Note: the PDK is modified. The flow below ran on IHP SG13G2 with a modified .lib file, in which the cells' delays, pin capacitances and power were randomly rescaled. The results are therefore not those of the original IHP SG13G2. The other PDK files (.lef, .gds, wire RC) are unchanged.

### src/rtl/hour_display_mux.sv
// Two-digit multiplexed 7-segment driver for the 0..12 hour counter.
// The value is captured once per frame, so the units and tens digits always show the same sample.
module hour_display_mux #(
   parameter int REFRESH_DIV  = 50000,
   parameter int MAX_VAL      = 12,
   parameter bit COMMON_ANODE = 1'b0
) (
   input  logic       clk,
   input  logic       reset,
   input  logic [3:0] count_in,
   input  logic       blank,
   output logic [6:0] seg,
   output logic [1:0] dig_en,
   output logic       err
);

   localparam int             RC_W     = $clog2(REFRESH_DIV);
   localparam logic [RC_W-1:0] RC_LAST = RC_W'(REFRESH_DIV - 1);
   localparam logic [3:0]     MAX_HOLD = 4'(MAX_VAL);
   localparam logic [6:0]     SEG_DASH = 7'b0000001;
   localparam logic [6:0]     SEG_OFF  = COMMON_ANODE ? 7'b1111111 : 7'b0000000;
   localparam logic [1:0]     DIG_OFF  = COMMON_ANODE ? 2'b11 : 2'b00;

   typedef enum logic {
      UNITS = 1'b0,
      TENS  = 1'b1
   } digit_t;

   digit_t          digit;
   digit_t          digit_next;
   logic [RC_W-1:0] rc;
   logic            tick;
   logic [3:0]      hold;
   logic            out_of_range;
   logic            tens_one;
   logic [3:0]      units_val;
   logic [6:0]      seg_raw;
   logic [1:0]      dig_raw;

   function automatic logic [6:0] seg_of(input logic [3:0] d);
      case (d)
         4'd0:    seg_of = 7'b1111110;
         4'd1:    seg_of = 7'b0110000;
         4'd2:    seg_of = 7'b1101101;
         4'd3:    seg_of = 7'b1111001;
         4'd4:    seg_of = 7'b0110011;
         4'd5:    seg_of = 7'b1011011;
         4'd6:    seg_of = 7'b1011111;
         4'd7:    seg_of = 7'b1110000;
         4'd8:    seg_of = 7'b1111111;
         4'd9:    seg_of = 7'b1111011;
         default: seg_of = SEG_DASH;
      endcase
   endfunction

   assign tick = (rc == RC_LAST);

   always_ff @(posedge clk) begin
      if (!reset) begin
         rc <= '0;
      end else if (tick) begin
         rc <= '0;
      end else begin
         rc <= rc + 1'b1;
      end
   end

   always_ff @(posedge clk) begin
      if (!reset) begin
         digit <= UNITS;
      end else begin
         digit <= digit_next;
      end
   end

   always_comb begin
      digit_next = digit;
      if (tick) begin
         digit_next = (digit == UNITS) ? TENS : UNITS;
      end
   end

   // The end of the tens slot is the frame boundary; only there may the shown value change.
   always_ff @(posedge clk) begin
      if (!reset) begin
         hold <= 4'd0;
      end else if (tick && (digit == TENS)) begin
         hold <= count_in;
      end
   end

   always_comb begin
      out_of_range = (hold > MAX_HOLD);
      tens_one     = (hold >= 4'd10);
      units_val    = tens_one ? (hold - 4'd10) : hold;
   end

   // Leading zero keeps its digit enable so both slots share the same duty cycle.
   always_comb begin
      seg_raw = 7'b0000000;
      dig_raw = 2'b00;
      if (!blank) begin
         dig_raw = (digit == UNITS) ? 2'b01 : 2'b10;
         if (out_of_range) begin
            seg_raw = SEG_DASH;
         end else if (digit == UNITS) begin
            seg_raw = seg_of(units_val);
         end else if (tens_one) begin
            seg_raw = seg_of(4'd1);
         end
      end
   end

   always_ff @(posedge clk) begin
      if (!reset) begin
         seg    <= SEG_OFF;
         dig_en <= DIG_OFF;
         err    <= 1'b0;
      end else begin
         seg    <= COMMON_ANODE ? ~seg_raw : seg_raw;
         dig_en <= COMMON_ANODE ? ~dig_raw : dig_raw;
         err    <= out_of_range;
      end
   end

endmodule
### config.mk
export PLATFORM = ihp-sg13g2
export DESIGN_NAME = hour_display_mux
export DESIGN_NICKNAME = d
export VERILOG_FILES = /design/src/rtl/hour_display_mux.sv
export SDC_FILE = /design/constraint.sdc
export NUM_CORES = 1
export LEC_CHECK = 0
export ABC_CLOCK_PERIOD_IN_PS = 1700
export BUFFER_PORTS_ARGS = -buffer_cell sg13g2_buf_2
export CORE_MARGIN = 20
export CORE_UTILIZATION = 36
export CTS_BUF_LIST = sg13g2_buf_4 sg13g2_buf_8 sg13g2_buf_16
export DETAILED_ROUTE_END_ITERATION = 7
export LIB_FILES = /design/modified/sg13g2_stdcell_typ_1p20V_25C.lib
export PLACE_DENSITY = 0.61
export SYNTH_ARGS = -nofsm -noshare
export SYNTH_HDL_FRONTEND = slang
export SYNTH_SLANG_ARGS = --single-unit
### constraint.sdc
create_clock -name clk -period 1.7 [get_ports clk]
set_input_delay 0.085 -clock clk [delete_from_list [all_inputs] [get_ports clk]]
set_output_delay 0.085 -clock clk [all_outputs]
set_load 0.01 [all_outputs]
### ihp-sg13g2_excerpts/config.mk
# Some lines of ihp-sg13g2/config.mk
# The design's config.mk overrides what is set with ?=.
export DONT_USE_CELLS += \
sg13g2_lgcp_1 \
sg13g2_sighold \
sg13g2_slgcp_1 \
sg13g2_dfrbp_2
export MIN_ROUTING_LAYER    ?= Metal2
export MAX_ROUTING_LAYER    ?= Metal5
### ihp-sg13g2_excerpts/tech.lef
# Some lines of ihp-sg13g2/lef/sg13g2_tech.lef
LAYER Metal1
  TYPE ROUTING ;
  DIRECTION HORIZONTAL ;
  PITCH 0.42 ;
  WIDTH 0.16 ;
END Metal1
LAYER Metal2
  TYPE ROUTING ;
  DIRECTION VERTICAL ;
  PITCH 0.48 ;
  WIDTH 0.20 ;
END Metal2
LAYER Metal3
  TYPE ROUTING ;
  DIRECTION HORIZONTAL ;
  PITCH 0.42 ;
  WIDTH 0.20 ;
END Metal3
LAYER Metal4
  TYPE ROUTING ;
  DIRECTION VERTICAL ;
  PITCH 0.48 ;
  WIDTH 0.20 ;
END Metal4
LAYER Metal5
  TYPE ROUTING ;
  DIRECTION HORIZONTAL ;
  PITCH 0.42 ;
  WIDTH 0.20 ;
END Metal5
# Some lines of ihp-sg13g2/lef/sg13g2_stdcell.lef
SITE CoreSite
  CLASS CORE ;
  SIZE 0.48 BY 3.78 ;
END CoreSite
### ihp-sg13g2_excerpts/setRC.tcl
# Some lines of ihp-sg13g2/setRC.tcl
# Resistance in kohm and capacitance in pF, per um of wire. Final timing uses extracted values instead.
set_layer_rc -layer Metal2 -resistance 2.53519E-03 -capacitance 1.69121E-04
set_layer_rc -layer Metal3 -resistance 1.54329E-03 -capacitance 1.82832E-04
set_layer_rc -layer Metal4 -resistance 6.31424E-04 -capacitance 1.66454E-04
set_layer_rc -layer Metal5 -resistance 6.84051E-04 -capacitance 8.57431E-05
set_wire_rc -signal -resistance 2.07259E-03 -capacitance 1.73072E-04
set_wire_rc -clock -resistance 2.48603E-03 -capacitance 1.44812E-04
### ihp-sg13g2_excerpts/modified/cells.lib
/* modified .lib (not the original values) */
/* Excerpt of the modified library that the flow read. It holds, for a selection of cell families,
   the type with the most total area after synthesis of run 1. It also covers part of the worst
   setup path after synthesis of run 1. Some of that path's arcs have their delay table, with only
   the index points near the path's slews and loads. Where several tables fit an arc's edges, the
   slowest sets its delay; tables that set no delay on this path are left out. Further tables are
   examples, with their first few index points only. Other cells, attributes and tables are omitted.
   */
/* /design/modified/sg13g2_stdcell_typ_1p20V_25C.lib (modified) */
library (sg13g2_stdcell_typ_1p20V_25C) {
  delay_model : table_lookup;
  capacitive_load_unit (1,pf);
  leakage_power_unit : "1pW";
  time_unit : "1ns";
  voltage_unit : "1V";
  nom_voltage : 1.2;
  power_lut_template (POWER_7x7ds1) {
    variable_1 : input_transition_time;
    variable_2 : total_output_net_capacitance;
  }
  lu_table_template (TIMING_DELAY_7x7ds1) {
    variable_1 : input_net_transition;
    variable_2 : total_output_net_capacitance;
  }
  power_lut_template (passive_POWER_7x1ds1) {
    variable_1 : input_transition_time;
  }
  cell (sg13g2_a21oi_1) {
    area : 9.072;
    cell_leakage_power : 105.319;
    pin (Y) {
      direction : "output";
      function : "!((A1*A2)+B1)";
      timing () {
        related_pin : "A1";
        timing_sense : negative_unate;
        timing_type : combinational;
        cell_rise (TIMING_DELAY_7x7ds1) {
          index_1 ("0.0186, 0.0966, 0.174");
          index_2 ("0.001, 0.0234");
          values ( \
            "0.0398737, 0.151898", \
            "0.0617506, 0.179488", \
            "0.0737261, 0.202684" \
          );
        }
      }
    }
    pin (A1) {
      direction : "input";
      capacitance : 0.00452088;
    }
    pin (A2) {
      direction : "input";
      capacitance : 0.00457424;
    }
    pin (B1) {
      direction : "input";
      capacitance : 0.00431743;
    }
  }
  cell (sg13g2_and2_1) {
    area : 9.072;
    cell_leakage_power : 108.712;
    pin (X) {
      direction : "output";
      function : "(A*B)";
      timing () {
        related_pin : "A";
        timing_sense : positive_unate;
        timing_type : combinational;
        cell_rise (TIMING_DELAY_7x7ds1) {
          index_1 ("0.0186, 0.0966");
          index_2 ("0.001, 0.0234");
          values ( \
            "0.0490601, 0.0999607", \
            "0.0728805, 0.124501" \
          );
        }
      }
    }
    pin (A) {
      direction : "input";
      capacitance : 0.00312735;
    }
    pin (B) {
      direction : "input";
      capacitance : 0.00311943;
    }
  }
  cell (sg13g2_buf_1) {
    area : 7.2576;
    cell_leakage_power : 137.896;
    pin (X) {
      direction : "output";
      function : "A";
      timing () {
        related_pin : "A";
        timing_sense : positive_unate;
        timing_type : combinational;
        cell_rise (TIMING_DELAY_7x7ds1) {
          index_1 ("0.0186, 0.0966, 0.174");
          index_2 ("0.001, 0.0234, 0.039");
          values ( \
            "0.0342936, 0.0795673, 0.109635", \
            "0.0572523, 0.102967, 0.133084", \
            "0.0716137, 0.117838, 0.147897" \
          );
        }
      }
    }
    pin (A) {
      direction : "input";
      capacitance : 0.00271607;
    }
  }
  cell (sg13g2_dfrbpq_1) {
    area : 48.9888;
    cell_leakage_power : 638.145;
    pin (Q) {
      direction : "output";
      function : "IQ";
      timing () {
        related_pin : "CLK";
        timing_sense : non_unate;
        timing_type : rising_edge;
        cell_rise (TIMING_DELAY_7x7ds1) {
          index_1 ("0.0186, 0.0966");
          index_2 ("0.001, 0.0234, 0.039");
          values ( \
            "0.148496, 0.210478, 0.251628", \
            "0.184189, 0.246717, 0.287977" \
          );
        }
      }
    }
    pin (CLK) {
      direction : "input";
      capacitance : 0.00379446;
      internal_power () {
        rise_power (passive_POWER_7x1ds1) {
          index_1 ("0.0186, 0.0966");
          values ( \
            "0.00994212, 0.00959445" \
          );
        }
      }
    }
    pin (D) {
      direction : "input";
      capacitance : 0.00194488;
    }
    pin (RESET_B) {
      direction : "input";
      capacitance : 0.00696872;
    }
    ff (IQ,IQN) {
      clear : "RESET_B'";
      clocked_on : "CLK";
      next_state : "D";
    }
  }
  cell (sg13g2_inv_1) {
    area : 5.4432;
    cell_leakage_power : 86.9444;
    pin (Y) {
      direction : "output";
      function : "!(A)";
      timing () {
        related_pin : "A";
        timing_sense : negative_unate;
        timing_type : combinational;
        cell_rise (TIMING_DELAY_7x7ds1) {
          index_1 ("0.0186, 0.0966, 0.174");
          index_2 ("0.001, 0.0234, 0.039");
          values ( \
            "0.0217986, 0.0899907, 0.135825", \
            "0.0422234, 0.135022, 0.182683", \
            "0.0524269, 0.170692, 0.223911" \
          );
        }
      }
    }
    pin (A) {
      direction : "input";
      capacitance : 0.00395708;
    }
  }
  cell (sg13g2_mux2_1) {
    area : 18.144;
    cell_leakage_power : 172.437;
    pin (X) {
      direction : "output";
      function : "(!S*A0)+(S*A1)";
      timing () {
        related_pin : "S";
        timing_sense : negative_unate;
        timing_type : combinational;
        when : "(A0 * !A1)";
        cell_fall (TIMING_DELAY_7x7ds1) {
          index_1 ("0.0966, 0.174, 0.3294");
          index_2 ("0.001, 0.0234");
          values ( \
            "0.137594, 0.190398", \
            "0.154613, 0.207322", \
            "0.179026, 0.23181" \
          );
        }
      }
    }
    pin (A0) {
      direction : "input";
      capacitance : 0.00380935;
    }
    pin (A1) {
      direction : "input";
      capacitance : 0.00395192;
    }
    pin (S) {
      direction : "input";
      capacitance : 0.00691892;
    }
  }
  cell (sg13g2_nand2_1) {
    area : 7.2576;
    cell_leakage_power : 53.6221;
    pin (Y) {
      direction : "output";
      function : "!(A*B)";
    }
    pin (A) {
      direction : "input";
      capacitance : 0.0040403;
    }
    pin (B) {
      direction : "input";
      capacitance : 0.00416937;
    }
  }
  cell (sg13g2_nand4_1) {
    area : 10.8864;
    pin (Y) {
      direction : "output";
      function : "!(A*B*C*D)";
      timing () {
        related_pin : "B";
        timing_sense : negative_unate;
        timing_type : combinational;
        cell_fall (TIMING_DELAY_7x7ds1) {
          index_1 ("0.0186, 0.0966");
          index_2 ("0.001, 0.0234, 0.039, 0.0648");
          values ( \
            "0.0954391, 0.333925, 0.497853, 0.769031", \
            "0.13012, 0.376842, 0.541573, 0.813767" \
          );
        }
      }
    }
    pin (A) {
      direction : "input";
      capacitance : 0.00401944;
    }
    pin (B) {
      direction : "input";
      capacitance : 0.00421448;
    }
    pin (C) {
      direction : "input";
      capacitance : 0.0042407;
    }
    pin (D) {
      direction : "input";
      capacitance : 0.00419908;
    }
  }
  cell (sg13g2_nor2_1) {
    area : 7.2576;
    cell_leakage_power : 112.776;
    pin (Y) {
      direction : "output";
      function : "!(A+B)";
      internal_power () {
        related_pin : "B";
        rise_power (POWER_7x7ds1) {
          index_1 ("0.0186, 0.0966");
          index_2 ("0.001, 0.0234");
          values ( \
            "0.00180351, 0.00214083", \
            "0.00173615, 0.00193633" \
          );
        }
      }
    }
    pin (A) {
      direction : "input";
      capacitance : 0.00325353;
    }
    pin (B) {
      direction : "input";
      capacitance : 0.00312339;
    }
  }
  cell (sg13g2_nor3_2) {
    area : 16.3296;
    pin (Y) {
      direction : "output";
      function : "!(A+B+C)";
      timing () {
        related_pin : "B";
        timing_sense : negative_unate;
        timing_type : combinational;
        cell_rise (TIMING_DELAY_7x7ds1) {
          index_1 ("0.0186, 0.0966, 0.174");
          index_2 ("0.001, 0.0468");
          values ( \
            "0.0685794, 0.285559", \
            "0.0945982, 0.316397", \
            "0.110033, 0.344156" \
          );
        }
      }
    }
    pin (A) {
      direction : "input";
      capacitance : 0.00616287;
    }
    pin (B) {
      direction : "input";
      capacitance : 0.00615443;
    }
    pin (C) {
      direction : "input";
      capacitance : 0.00596188;
    }
  }
  cell (sg13g2_o21ai_1) {
    area : 9.072;
    cell_leakage_power : 172.23;
    pin (Y) {
      direction : "output";
      function : "!((A1+A2)*B1)";
      timing () {
        related_pin : "A1";
        timing_sense : negative_unate;
        timing_type : combinational;
        cell_rise (TIMING_DELAY_7x7ds1) {
          index_1 ("0.0186, 0.0966");
          index_2 ("0.001, 0.0234");
          values ( \
            "0.0882308, 0.295188", \
            "0.12586, 0.337962" \
          );
        }
      }
    }
    pin (A1) {
      direction : "input";
      capacitance : 0.00424815;
    }
    pin (A2) {
      direction : "input";
      capacitance : 0.00420916;
    }
    pin (B1) {
      direction : "input";
      capacitance : 0.00404413;
    }
  }
  cell (sg13g2_or4_1) {
    area : 14.5152;
    cell_leakage_power : 131.556;
    pin (X) {
      direction : "output";
      function : "(A+B+C+D)";
      timing () {
        related_pin : "C";
        timing_sense : positive_unate;
        timing_type : combinational;
        cell_fall (TIMING_DELAY_7x7ds1) {
          index_1 ("0.3294, 0.6408");
          index_2 ("0.001, 0.0234, 0.039");
          values ( \
            "0.210144, 0.28759, 0.323581", \
            "0.252634, 0.334875, 0.371888" \
          );
        }
      }
    }
    pin (A) {
      direction : "input";
      capacitance : 0.00339008;
    }
    pin (B) {
      direction : "input";
      capacitance : 0.00327127;
    }
    pin (C) {
      direction : "input";
      capacitance : 0.00322835;
    }
    pin (D) {
      direction : "input";
      capacitance : 0.0031208;
    }
  }
  cell (sg13g2_tiehi) {
    area : 7.2576;
    cell_leakage_power : 81.2925;
    pin (L_HI) {
      direction : "output";
      function : "1";
    }
  }
  cell (sg13g2_xnor2_1) {
    area : 14.5152;
    cell_leakage_power : 212.296;
    pin (Y) {
      direction : "output";
      function : "!(A^B)";
      timing () {
        related_pin : "A";
        timing_sense : non_unate;
        timing_type : combinational;
        cell_rise (TIMING_DELAY_7x7ds1) {
          index_1 ("0.0186, 0.0966");
          index_2 ("0.001, 0.0234, 0.039");
          values ( \
            "0.0505884, 0.173366, 0.257003", \
            "0.0762022, 0.203282, 0.287257" \
          );
        }
      }
      internal_power () {
        related_pin : "B";
        rise_power (POWER_7x7ds1) {
          index_1 ("0.0186, 0.0966");
          index_2 ("0.001, 0.0234, 0.039");
          values ( \
            "0.00652282, 0.00649571, 0.00634773", \
            "0.00624633, 0.0063756, 0.00634418" \
          );
        }
      }
    }
    pin (A) {
      direction : "input";
      capacitance : 0.00742076;
    }
    pin (B) {
      direction : "input";
      capacitance : 0.00671657;
    }
  }
}
Results with the modified .lib:
# Word-level counts from Yosys, hierarchy flattened

Memory sizes are Yosys's and may differ from the RTL's.
Cells that the tools add are included.

Bitwise gates (word level): 1
Order comparisons: 2
$add $sub $neg: 2
Multiplexer cells: 6
Reductions and logical operators: 4
Equal/unequal tests: 1

Operators with widths:

| cell                    | number |
|---|---|
| $add A16 B1 Y16 const B | 1 |
| $eq A16 B16 Y1 const B  | 1 |
| $mux W7                 | 1 |
| $mux W6                 | 1 |
| $ge A4 B4 Y1 const B    | 1 |
| $gt A4 B4 Y1 const B    | 1 |
| $mux W4                 | 1 |
| $reduce_or A2 Y1        | 2 |
| $sub A4 B4 Y4 const B   | 1 |
| $reduce_or A3 Y1        | 1 |
| $mux W1                 | 2 |
| $mux W2                 | 1 |
| $logic_and A1 B1 Y1     | 1 |
| $not A1 Y1              | 1 |

Register bits after elaboration: 31
Word-level logic and storage cells: 24
Memories: 1
Bits of input ports: 7
Memory bits (read-only): 112

Memories:

| memory           | depth | bits a word | read ports | clocked after memory_dff | wr ports | line | source |
|---|---|---|---|---|---|---|---|
| (name not given) | 16    | 7           | 1          | 0                        | 0        | 41   | `case (d)` |

# Logic depth before layout (Yosys ltp)

Gate-level depths: netlist of run 1.
An unclocked memory read counts as a cell.

Depth in word-level cells: 5
Mapped depth: 5

# Worst setup path after synthesis of run 1

OpenSTA, ideal clock, no wires.

Path type: reg2reg
Start: register rc[1]
End: register hold[1]
Cell stages (with the launch flop): 5
Period minus slack after synthesis: 1.423 ns
Setup time: 0.114 ns
Arrival time: 1.309 ns
Setup slack: 0.277 ns
Path buffers: 0
Data required time: 1.586 ns
Path through: dfrbpq_1 > nand4_1 > or4_1 > nor3_2 > mux2_1

Cells in the longest elaborated chain, start to end: 2

Ends and longest elaborated chain:

| item                     | line | source |
|---|---|---|
| start: declaration       | 31   | `logic [RC_W-1:0] rc;` |
| start signal: assignment | 64   | `rc <= rc + 1'b1;` |
| $eq A16 B16 Y1           | 56   | `assign tick = (rc == RC_LAST);` |
| $logic_and A1 B1 Y1      | 87   | `end else if (tick && (digit == TENS)) begin` |
| end signal: assignment   | 88   | `hold <= count_in;` |
| end: declaration         | 33   | `logic [3:0] hold;` |

No other way between the ends.
A chain may end at the register's enable or synchronous reset.

# Final worst setup path of run 1

Start: register rc[1]
End: register rc[10]

Cells in the longest elaborated chain, start to end: 2

Ends and longest elaborated chain:

| item |
|---|
| branches (longest 2 deep; another with $add A16 B1 Y16) |

Parallel ways; which one is timed is not known.

# Cells and area after synthesis of run 1, for the excerpt's cell types

Cells by type:

| cell             | number | total area (um2) |
|---|---|---|
| dfrbpq_1         | 31     | 1518.7 |
| nor2_1           | 27     | 196.0 |
| xnor2_1          | 11     | 159.7 |
| a21oi_1          | 8      | 72.6 |
| and2_1           | 8      | 72.6 |
| mux2_1           | 4      | 72.6 |
| o21ai_1          | 8      | 72.6 |
| nand2_1          | 8      | 58.1 |
| nand4_1          | 4      | 43.5 |
| inv_1            | 7      | 38.1 |
| buf_1            | 5      | 36.3 |
| or4_1            | 2      | 29.0 |
| nor3_2           | 1      | 16.3 |
| tiehi            | 1      | 7.3 |
| other types (12) | 37     | 393.7 |
| total            | 162    | 2786.9 |

# Slew, load and delay along the worst setup path after synthesis of run 1

OpenSTA, ideal clock, no wires.

Path type: reg2reg
Clock arrival at the launching flip-flop: 0.0000 ns

Arc by arc:

| cell     | pins     | transitions  | input slew (ns) | output load (pF) | arc delay (ns) |
|---|---|---|---|---|---|
| dfrbpq_1 | CLK to Q | rise to rise | 0.0000          | 0.0229           | 0.2005 |
| nand4_1  | B to Y   | rise to fall | 0.0962          | 0.0291           | 0.4371 |
| or4_1    | C to X   | fall to fall | 0.4618          | 0.0177           | 0.2874 |
| nor3_2   | B to Y   | fall to rise | 0.0817          | 0.0279           | 0.2195 |
| mux2_1   | S to X   | rise to fall | 0.2235          | 0.0020           | 0.1646 |

Arrival time: 1.3091 ns
Data required time: 1.5861 ns
Setup slack: 0.2769 ns

Results with the modified .lib:
==> results.md, run 1 <==
* Critical path class: register to register
* Final min period at 1.33 ns
* DP Wirelength at 3090 um
* Leak pwr at 0.349 uW
* Top-level I/O count at 17
* Ant. Diodes at 0
* Number of DRC markers in iteration 0 at 61
* Critical Path Sink Type: register
* Post-Syn Area per Cell at 17.2 um2
* Path depth of the worst reg2reg path at 5
* Placement Rows at 22
* DRC errors left at 0
* Max-fanout violation count at 0
* Latest clock arrival within the worst-skew pair at 0.15 ns
* Kind of start point of the critical path: register
* Peak ir drop on the vdd network at 1.59 mV
* Number of endpoints failing setup at the final stage at 0
* Final cycle utilization of the critical path at 78.4%
* Share of post-route cells with drive strength above 1 at 11.8%
* Die outline width at 128 um
* Total wire length after detailed routing at 4030 um
* Cell area after synthesis at 2790 um2
* Global-route wire length before repair at 6880 um
* Worst slew pin tran at 0.385 ns
* Count of cells resized by post-cts repair at 0
* Total power divided by cell area at 398 nW/um2
* Total Routing Usage GR at 3.88%
* Run status: finished clean
* Endpoint of the worst hold path: hold[0]$_SDFFE_PN0P_
* Number of iterations in the first detailed-routing pass at 4
* DRT antenna net count at 0
* Hold Crit Start: count_in[0]
* Hold Fails Final Rpt at 0
* Distinct cell type count of the synthesized netlist at 26
* Maximum single-stage delay on the critical path at 0.30 ns
* Hold Path Cell Cnt at 3
* Total die area at 16400 um2
* Clock transition at the registers of the reported paths at 0.03 ns
* Worst Setup SP: rc[1]$_SDFF_PP0_
* Worst slew margin at 84.6%
* Number of antenna violations at the first check in global routing at 0
* Maximum achievable frequency at 0.750 GHz
* Starting Density at 38.4%
* Setup Buffers After CTS at 0
* Port-buffer cells at 16
* Max-capacitance violation count at 0
* Flop and latch count out of synthesis at 31
* Synthesized netlist cell count at 162
* Gate family responsible for the most delay along the worst path: simple AND/OR/NAND/NOR gates
* Crit Path Max Fanout at 8
* Depth of the CTS H-tree at 3
* Vias in the first global route at 1235
* Slew Viols, Final at 0
* Capture instance of the worst register-to-register path: rc[10]$_SDFF_PP0_
* Worst R2R Start: rc[1]$_SDFF_PP0_
* Post-route setup TNS at 0 ns
* Total core area at 7260 um2
* Master of the slowest instance on the critical path: sg13g2_o21ai_1
* Post-layout net count at 229
* Critical path required time at 1.74 ns
* Number of hold buffers added after CTS at 0
* Clock root buffer: sg13g2_buf_4
* YS warnings at 1
* Post-placement worst setup slack at 0.353 ns
* Total CTS buffers at 9
* TritonCTS clock tree: done
* Routability congestion estimate at 0.464
* Setup repair after global routing missed its margin: no
* Register-to-register setup slack at 0.37 ns
* Clk buf depth at 2
* Final setup slack of the worst path at 0.367 ns
* Final Skew at 0.00473 ns
* Hold Crit Class: primary input to register
* Largest net degree at the start of global routing at 9
* Share of synthesized area occupied by flip-flops and latches at 54.5%
* Top library cells by usage in the layout, fill and taps aside: sg13g2_dfrbpq_1 (31), sg13g2_tiehi (31), sg13g2_nor2_1 (27)
* Routed wirelength normalized by instance count at 18.2 um
* Data arrival time of the critical path at 1.37 ns
* Total number of vias at 1144
* Cells along the critical path: nand4_1 > or4_1 > o21ai_1 > buf_1 > nor2_1
* Buf/Inv on CP at 1
* CTS sink cnt at 31
* Height of the die at 128 um
* Detail-routed via count per cell at 5.18
* Layout overhead on the synthesized area at 18.6%
* Remaining Overflow, GRT at 0
* Final cell utilization of the core at 45.5%
* Well-Tap Cells at 0
-- how the worst max path moves through the flow --
| stage | end | cells after the start | slack (ns) |
|---|---|---|---|
| final | rc[10]$_SDFF_PP0_ | 5 | 0.37 |
| after global routing | rc[10]$_SDFF_PP0_ | 5 | 0.23 |
| after CTS | rc[10]$_SDFF_PP0_ | 5 | 0.33 |
| after detailed placement | rc[10]$_SDFF_PP0_ | 5 | 0.35 |
| after global placement | rc[12]$_SDFF_PP0_ | 5 | 0.41 |
| after floorplan | hold[1]$_SDFFE_PN0P_ | 4 | 0.28 |
-- sequential cells by signal (all words and copies together), names as in the netlist --
register / flops
rc: 16
seg: 7
hold: 4
dig_en: 2
digit: 1
err: 1
-- metal layers --
layer / vias up / wire length, um / GRT usage, %
Metal5: - / 0 / 0
Metal4: 0 / 31 / 0
Metal3: 6 / 1770 / 6.09
Metal2: 481 / 2230 / 9.90
Metal1: 657 / - / -
-- layout make-up --
cell class / count / area [um2]
timing repair buffer: 25 / 210
inverter: 7 / 38.1
clock inverter: 1 / 5.44
tie: 31 / 225
sequential: 31 / 1520
multi-input combinational: 117 / 1180
clock buffer: 9 / 131
fill: 452 / 3960
-- power breakdown --
group	switching [uW]	internal, uW
Combinational	28.1	13.3
Sequential	6.47	903
Clock	198	165
Total	233	1080
-- worst reg2reg max path, delay by kind of cell, from the launching register on --
kind / cells / stage delay (ns)
AOI/OAI and AO/OA: 1 / 0.31
DFF: 1 / 0.22
and+or+nand+nor: 3 / 0.52
buffers and inverters: 1 / 0.17
-- cell usage after synthesis, drive strengths merged --
cell,n,area share (%)
a21oi,8,2.6
nand4,4,1.6
nor3,9,3.2
or2,2,0.65
nor2b,3,0.98
a221oi,2,1.0
nand2b,6,2.0
mux2,4,2.6
xor2,5,2.6
dfrbpq,31,54
nand3,3,0.98
nand2,8,2.1
and3,1,0.46
and2,8,2.6
or4,2,1.0
and4,1,0.52
tiehi,1,0.26
or3,1,0.46
inv,7,1.4
buf,6,1.6
o21ai,8,2.6
nor4,4,1.6
nor2,27,7.0
xnor2,11,5.7
-- cell families (layout without fill, tap and decap cells) --
| family | after synthesis | after routing | synth area share [%] |
|---|---|---|---|
| AOI/OAI and AO/OA | 18 | 18 | 6.25 |
| other | 1 | 31 | 0.260 |
| muxes | 4 | 4 | 2.60 |
| and+or+nand+nor | 79 | 79 | 25.1 |
| xor gates and xnor gates | 16 | 16 | 8.33 |
| buffers and inverters | 13 | 42 | 2.99 |
| DFF | 31 | 31 | 54.5 |
-- stage by stage --
stage	hold slack, ns	std cells	cell area, um2	total power, uW
2_1_floorplan	0.243	192	3000	943
3_3_place_gp	0.284	211	3170	958
3_5_place_dp	0.281	211	3170	958
4_1_cts	0.128	221	3310	1330
5_1_grt	0.123	221	3310	1370
6_report	0.137	221	3310	1310
(Power assumes the default switching activity.)
==> run 2, diff against run 1 <==
--- a/config.mk
+++ b/config.mk
@@ -5,14 +5,15 @@
 export SDC_FILE = /design/constraint.sdc
 export NUM_CORES = 1
 export LEC_CHECK = 0
-export ABC_CLOCK_PERIOD_IN_PS = 1700
+export ABC_AREA = 1
+export ABC_CLOCK_PERIOD_IN_PS = 1400
 export BUFFER_PORTS_ARGS = -buffer_cell sg13g2_buf_2
 export CORE_MARGIN = 20
 export CORE_UTILIZATION = 36
 export CTS_BUF_LIST = sg13g2_buf_4 sg13g2_buf_8 sg13g2_buf_16
 export DETAILED_ROUTE_END_ITERATION = 7
 export LIB_FILES = /design/modified/sg13g2_stdcell_typ_1p20V_25C.lib
-export PLACE_DENSITY = 0.61
+export PLACE_DENSITY = 0.62
 export SYNTH_ARGS = -nofsm -noshare
 export SYNTH_HDL_FRONTEND = slang
 export SYNTH_SLANG_ARGS = --single-unit
==> constraint.sdc (replaced) <==
create_clock -name clk -period 1.4 [get_ports clk]
set_input_delay 0.07 -clock clk [delete_from_list [all_inputs] [get_ports clk]]
set_output_delay 0.07 -clock clk [all_outputs]
set_load 0.01 [all_outputs]
Results with the modified .lib:
==> results.md, run 2 <==
* Run status: finished clean
* Well-Tap Cells at 0 (unchanged)
* Critical Path Sink Type: register
* Total wire length after detailed routing at 3630 um (-10%)
* Slew Viols, Final at 0 (unchanged)
* Flop and latch count out of synthesis at 31 (unchanged)
* DP Wirelength at 2670 um (-13%)
* Most frequent cell after synthesis: sg13g2_dfrbpq_1
* Share of total power in sequential cells at 69.0% (-0.2 points)
* Path depth of the worst reg2reg path at 8 (+3)
* Final-layout fill cell count at 408 (-9.7%)
* Worst R2R Start: rc[9]$_SDFF_PP0_
* Placed instance area at 2940 um2 (-7.3%)
* Placement Rows at 21 (-4.5%)
* Critical path class: register to register
* Maximum achievable frequency at 0.773 GHz (+3.0%)
* Total design power at 1590 uW (+21%)
* Starting Density at 38.4% (+0.062 points)
* Share of post-route cells with drive strength above 1 at 16.0% (+4.2 points)
* Post-synth top area cell: sg13g2_dfrbpq_1
* Maximum single-stage delay on the critical path at 0.21 ns (-0.09 ns)
* Power Internal at 1310 uW (+21%)
* Height of the die at 124 um (-3.0%)
* Max-capacitance violation count at 0 (unchanged)
* Routed wirelength normalized by instance count at 17.0 um (-6.6%)
* Detail-routed via count per cell at 4.99 (-3.7%)
* Register bank with the most flops: rc
* Max reg flops at 16 (unchanged)
* Crit Path Max Fanout at 7 (-1)
* Share of total power in combinational logic at 3.0% (about the same)
* Synthesized netlist cell count at 153 (-5.6%)
* Area share of the largest cell type after synthesis at 59.6% (+5.1 points)
* Latest clock arrival within the worst-skew pair at 0.15 ns (about the same)
* Post-Syn Area per Cell at 16.6 um2 (-3.2%)
* Global-route wire length before repair at 6120 um (-11%)
* Clock root buffer: sg13g2_buf_4
* Setup repair after global routing missed its margin: yes
* Final Skew at 0.00347 ns (-0.00126 ns)
* Distinct cell type count of the synthesized netlist at 19 (-27%)
* Switching power total at 284 uW (+22%)
* Hold Path Cell Cnt at 3 (unchanged)
* Number of DRC markers in iteration 0 at 49 (-20%)
* Data arrival time of the critical path at 1.33 ns (-0.04 ns)
* Register-to-register setup slack at 0.11 ns (-0.26 ns)
* Hold Fails Final Rpt at 0 (unchanged)
* Number of endpoints failing setup at the final stage at 0 (unchanged)
* Final cycle utilization of the critical path at 92.4% (+14 points)
* YS warnings at 1 (unchanged)
* Largest net degree at the start of global routing at 9 (unchanged)
* Total CTS buffers at 9 (unchanged)
* Number of antenna violations at the first check in global routing at 0 (unchanged)
* Switching power share of the total at 17.8% (+0.091 points)
* Number of iterations in the first detailed-routing pass at 4 (unchanged)
* Kind of start point of the critical path: register
* Total die area at 15400 um2 (-5.9%)
* Post-layout net count at 221 (-3.5%)
* Most used cell, CP: sg13g2_nor4_2
* Total non-filler cell area in the finished layout at 3080 um2 (-6.9%)
* Master of the slowest instance on the critical path: sg13g2_dfrbpq_1
* Total power divided by cell area at 518 nW/um2 (+30%)
* Layout overhead on the synthesized area at 20.8%
* Ys flop type: sg13g2_dfrbpq_1
* Combined flip-flop and latch cell area at 1520 um2 (unchanged)
* Die outline width at 124 um (-3.0%)
* XOR/XNOR Fraction of Synth Area at 0% (-8.3 points)
* Cell types with the highest counts after synthesis: sg13g2_dfrbpq_1 (31), sg13g2_nor2_1 (30), sg13g2_inv_1 (22)
* Gate family responsible for the most delay along the worst path: simple AND/OR/NAND/NOR gates
* Clk buf depth at 2 (unchanged)
* Capture instance of the worst register-to-register path: hold[3]$_SDFFE_PN0P_
* Most area-consuming cells after synthesis: sg13g2_dfrbpq_1 (60%), sg13g2_nor2_1 (8.5%), sg13g2_nor3_1 (6.1%)
* Fraction of synthesized area in multiplexers at 0% (-2.6 points)
* Top-level I/O count at 17 (unchanged)
* Clock network power share at 28.0% (+0.3 points)
* Hold Crit Class: primary input to register
* Routability congestion estimate at 0.482 (+3.8%)
* Max-fanout violation count at 0 (unchanged)
* Worst slew margin at 91.5% (+6.8 points)
* Biggest registers after layout: rc (16), seg (7), hold (4)
* Clock transition at the registers of the reported paths at 0.03 ns (about the same)
* TritonCTS clock tree: done
* Leak pwr at 0.317 uW (-9.2%)
* Final min period at 1.29 ns (-0.0393 ns)
* Number of hold buffers added after CTS at 0 (unchanged)
* Endpoint of the worst hold path: hold[0]$_SDFFE_PN0P_
* Hold Crit Start: count_in[0]
* Share of synthesized area occupied by flip-flops and latches at 59.6% (+5.1 points)
* Depth of the CTS H-tree at 3 (unchanged)
* CTS sink cnt at 31 (unchanged)
* Total Routing Usage GR at 3.66% (-0.22 points)
* Buf/Inv on CP at 1 (unchanged)
* Port-buffer cells at 16 (unchanged)
* Top library cells by usage in the layout, fill and taps aside: sg13g2_dfrbpq_1 (31), sg13g2_tiehi (31), sg13g2_nor2_1 (30)
* Total core area at 6630 um2 (-8.7%)
* Cell area after synthesis at 2550 um2 (-8.6%)
* Peak ir drop on the vdd network at 3.09 mV (+94%)
* Critical path required time at 1.43 ns (-0.31 ns)
* DRT antenna net count at 0 (unchanged)
* Vias in the first global route at 1124 (-9.0%)
* Total number of vias at 1062 (-7.2%)
* DRC errors left at 0 (unchanged)
* Largest family of logic cells by synthesized area: simple AND/OR/NAND/NOR gates
* Simple-gate area share of the yosys netlist at 26.1% (+1.1 points)
* Ant. Diodes at 0 (unchanged)
* Area of the multi-input gates at 875 um2 (-26%)
* Share of the synthesized area in compound gates (AO/OA/AOI/OAI) at 8.19% (+1.9 points)
* Worst slew pin tran at 0.214 ns (-0.172 ns)
* Remaining Overflow, GRT at 0 (unchanged)
* Cells along the critical path: inv_4 > nor4_2 > nand2_1 > nor4_2 > nand2_2 > nor2_2 > o21ai_1 > a21oi_1
-- run 2: kinds of logic (layout without fill, tap and decap cells) --
logic type / count (synthesis) / in the layout
buffers and inverters: 25 / 55
flip-flops: 31 / 31
other: 1 / 31
AO/OA/AOI/OAI: 23 / 23
AND/OR/NAND/NOR: 73 / 73
-- run 2: worst max path at each step --
| stage | startpoint | end | slack [ns] | cells after the start |
|---|---|---|---|---|
| finish | rc[9]$_SDFF_PP0_ | hold[3]$_SDFFE_PN0P_ | 0.11 | 8 |
| global route | rc[9]$_SDFF_PP0_ | hold[2]$_SDFFE_PN0P_ | -0.02 | 8 |
| CTS | rc[9]$_SDFF_PP0_ | rc[4]$_SDFF_PP0_ | 0.12 | 11 |
| detailed placement | rc[9]$_SDFF_PP0_ | rc[6]$_SDFF_PP0_ | 0.13 | 11 |
| global placement | rc[9]$_SDFF_PP0_ | rc[6]$_SDFF_PP0_ | 0.15 | 11 |
| floorplan | rc[9]$_SDFF_PP0_ | hold[0]$_SDFFE_PN0P_ | 0.22 | 8 |
-- run 2: final cells by class --
class | instances | share of cell area (%)
Inverter | 24 | 4.48
Timing Repair Buffer | 21 | 6.01
Sequential cell | 31 | 49.4
Tie cell | 31 | 7.31
Clock buffer | 9 | 4.25
Clock inverter | 1 | 0.177
Multi-Input combinational cell | 96 | 28.4
-- run 2: metal layers --
layer,vias up,global-route usage (%),wire length [um]
Metal1,613,-,-
Metal2,447,9.20,1960
Metal3,2,5.85,1650
Metal4,0,0,21
Metal5,-,0,0
-- run 2: repair_timing --
| item | 4_1_cts | 5_1_grt |
|---|---|---|
| gates resized for setup | 0 | 2 |
| setup endpoints to repair | 0 | 5 |
| setup buffers | 0 | 0 |
-- run 2: stage by stage --
stage	setup TNS [ns]	utilization (%)	hold slack, ns	worst slack [ns]	cells
after floorplan	0	-	0.171	0.220	183
after global placement	0	44.3	0.225	0.148	203
after detailed placement	0	44.3	0.225	0.127	203
after CTS	0	46.4	0.0635	0.116	213
after global routing	-0.0884	46.4	0.0691	-0.0217	213
final	0	46.4	0.0681	0.107	213
-- run 2: worst min-delay path, stage by stage --
cell            delay, ns
sg13g2_buf_2         0.04
sg13g2_inv_1         0.03
sg13g2_a21oi_1       0.04
-- run 2: power by group through the flow --
stage / Sequential (uW) / Combinational (uW) / Clock (uW)
final: 1100 / 47.3 / 447
after global routing: 1100 / 55.1 / 499
after CTS: 1100 / 46.9 / 462
after detailed placement: 1110 / 46.8 / 0
after global placement: 1110 / 46.8 / 0
after floorplan: 1110 / 25.5 / 0
==> run 3, diff against run 2 <==
--- a/config.mk
+++ b/config.mk
@@ -14,6 +14,7 @@
 export DETAILED_ROUTE_END_ITERATION = 7
 export LIB_FILES = /design/modified/sg13g2_stdcell_typ_1p20V_25C.lib
 export PLACE_DENSITY = 0.62
+export SETUP_SLACK_MARGIN = 0.5
 export SYNTH_ARGS = -nofsm -noshare
 export SYNTH_HDL_FRONTEND = slang
 export SYNTH_SLANG_ARGS = --single-unit
Results with the modified .lib:
==> results.md, run 3 (synthesis results as in run 2) <==
* Port-buffer cells at 16 (unchanged)
* Capturing instance or port of the critical path: hold[0]$_SDFFE_PN0P_
* Total die area at 15400 um2 (unchanged)
* Worst slew pin tran at 0.254 ns (+0.0403 ns)
* Maximum single-stage delay on the critical path at 0.18 ns (-0.03 ns)
* Peak ir drop on the vdd network at 2.99 mV (-3.2%)
* Worst R2R Start: rc[7]$_SDFF_PP0_
* Cells along the critical path: nor4_2 > nand2_1 > nor4_2 > nand2_2 > buf_2 > nor2_2 > buf_8 > buf_1 > o21ai_1 > a21oi_1
* DRT antenna net count at 0 (unchanged)
* Register-to-register setup slack at 0.17 ns (+0.06 ns)
* Master of the slowest instance on the critical path: sg13g2_dfrbpq_2
* Share of post-route cells with drive strength above 1 at 31.7% (+16 points)
* Post-route setup TNS at 0 ns (unchanged)
* Crit Path Max Fanout at 7 (unchanged)
* Detail-routed via count per cell at 4.76 (-4.4%)
* Vias in the first global route at 1196 (+6.4%)
* Routing layer with the top usage in global route: Metal2
* Metal3 routed wirelength at 1640 um (-0.73%)
* Setup repair after global routing missed its margin: yes
* Clock root buffer: sg13g2_buf_4
* Depth of the CTS H-tree at 3 (unchanged)
* Largest net degree at the start of global routing at 9 (unchanged)
* Area of the multi-input gates at 924 um2 (+5.6%)
* Combined flip-flop and latch cell area at 1540 um2 (+1.4%)
* Total power divided by cell area at 466 nW/um2 (-10%)
* Maximum achievable frequency at 0.812 GHz (+5.0%)
* Number of antenna violations at the first check in global routing at 0 (unchanged)
* Starting Density at 38.4% (unchanged)
* Leading cell type in the layout, fill and taps excluded: sg13g2_tiehi
* Run status: finished clean
* Routability congestion estimate at 0.480 (-0.44%)
* Final Skew at 0.00427 ns (+0.000796 ns)
* Number of endpoints failing setup at the final stage at 0 (unchanged)
* Remaining Overflow, GRT at 0 (unchanged)
* Placement Rows at 21 (unchanged)
* Biggest registers after layout: rc (16), seg (7), hold (4)
* Ant. Diodes at 0 (unchanged)
* Layout overhead on the synthesized area at 36.3%
* Clk buf depth at 2 (unchanged)
* Kind of start point of the critical path: register
* Capture instance of the worst register-to-register path: hold[0]$_SDFFE_PN0P_
* Slew Viols, Final at 0 (unchanged)
* Max-capacitance violation count at 0 (unchanged)
* Metal3 Use GR at 6.24% (+0.39 points)
* Critical path class: register to register
* DRC errors left at 0 (unchanged)
* Final setup slack of the worst path at 0.168 ns (+0.0612 ns)
* DP Wirelength at 2750 um (+2.8%)
* Global-route wire length before repair at 6780 um (+11%)
* Well-Tap Cells at 0 (unchanged)
* Leak pwr at 0.286 uW (-9.7%)
* Register bank with the most flops: rc
* Max reg flops at 16 (unchanged)
* Total CTS buffers at 9 (unchanged)
* Final-layout fill cell count at 407 (-0.25%)
* Latest clock arrival within the worst-skew pair at 0.15 ns (about the same)
* Post-layout net count at 251 (+14%)
* Worst Setup SP: rc[7]$_SDFF_PP0_
* Total number of vias at 1172 (+10%)
* Final cycle utilization of the critical path at 88.0% (-4.4 points)
* Routed wirelength normalized by instance count at 17.1 um (+0.22%)
* Total wire length after detailed routing at 4200 um (+16%)
* Path depth of the worst reg2reg path at 10 (+2)
* Critical Path Sink Type: register
* Global routing usage on Metal2 at 10.1% (+0.91 points)
* Hold Path Cell Cnt at 3 (unchanged)
* Critical path required time at 1.44 ns (about the same)
* Top-level I/O count at 17 (unchanged)
* Metal2 WL at 2460 um (+26%)
* CTS sink cnt at 31 (unchanged)
* Post-placement worst setup slack at 0.148 ns (+0.0204 ns)
* Hold Crit Class: primary input to register
* Total core area at 6630 um2 (unchanged)
* TritonCTS clock tree: done
* Data arrival time of the critical path at 1.27 ns (-0.06 ns)
* Total Routing Usage GR at 3.96% (+0.31 points)
* Metal4 usage in global routing at 0% (unchanged)
* Worst slew margin at 89.9% (-1.6 points)
* Height of the die at 124 um (unchanged)
* Number of DRC markers in iteration 0 at 37 (-24%)
* Total design power at 1620 uW (+1.6%)
* Hold Fails Final Rpt at 0 (unchanged)
* Clock transition at the registers of the reported paths at 0.03 ns (about the same)
* Final min period at 1.23 ns (-0.0612 ns)
* Max-fanout violation count at 0 (unchanged)
* Most used cell, CP: sg13g2_nor4_2
* Top library cells by usage in the layout, fill and taps aside: sg13g2_tiehi (31), sg13g2_buf_1 (26), sg13g2_nor2_1 (25)
* Die outline width at 124 um (unchanged)
* Number of iterations in the first detailed-routing pass at 4 (unchanged)
* Routed length on Metal4 at 99 um (+370%)
-- run 3: layout make-up --
type,count,share of cell area [%]
sequential,31,44.4
multi-input combinational,96,26.6
timing repair buffer,51,13.4
tie,31,6.48
inverter,24,4.76
clock buffer,9,3.76
clock inverter,4,0.627
-- run 3: through the flow --
stage               cells  utilization [%]  hold WS, ns  area [um2]
floorplan             183                -        0.171        2810
global placement      201             44.5        0.219        2950
detailed placement    201             44.5        0.220        2950
CTS                   235             50.3       0.0512        3330
global route          246             52.4       0.0445        3470
finish                246             52.4       0.0607        3470
-- run 3: layer usage --
metal	share of wire [%]	vias up
Metal5	0.12	-
Metal1	-	677
Metal3	39	19
Metal2	59	474
Metal4	2.4	2
-- run 3: what timing repair did --
| item | CTS | global route |
|---|---|---|
| pin swaps | 5 | 11 |
| gates resized for setup | 24 | 14 |
| endpoints found under the setup margin | 27 | 27 |
| hold buffers | 0 | 0 |
| cloned | 0 | 0 |
| setup buffers | 21 | 11 |
-- run 3: power by group --
part / internal [uW] / switching, uW
Clock: 206 / 257
Combinational: 18.8 / 35.3
Sequential: 1100 / 4.39
-- run 3: worst min path at each step --
| stage | start | end | slack (ns) |
|---|---|---|---|
| after floorplan | count_in[0] | hold[0]$_SDFFE_PN0P_ | 0.17 |
| final | count_in[0] | hold[0]$_SDFFE_PN0P_ | 0.06 |
| after global placement | count_in[3] | hold[3]$_SDFFE_PN0P_ | 0.22 |
| after detailed placement | count_in[0] | hold[0]$_SDFFE_PN0P_ | 0.22 |
| after CTS | count_in[0] | hold[0]$_SDFFE_PN0P_ | 0.05 |
| after global routing | count_in[0] | hold[0]$_SDFFE_PN0P_ | 0.04 |
-- run 3: worst max-delay path: cells and delay by family, from the launching register on --
kind,cells,cell delay [ns]
DFF,1,0.18
and+or+nand+nor,5,0.62
AOI/OAI and AO/OA,2,0.13
buffers and inverters,3,0.18
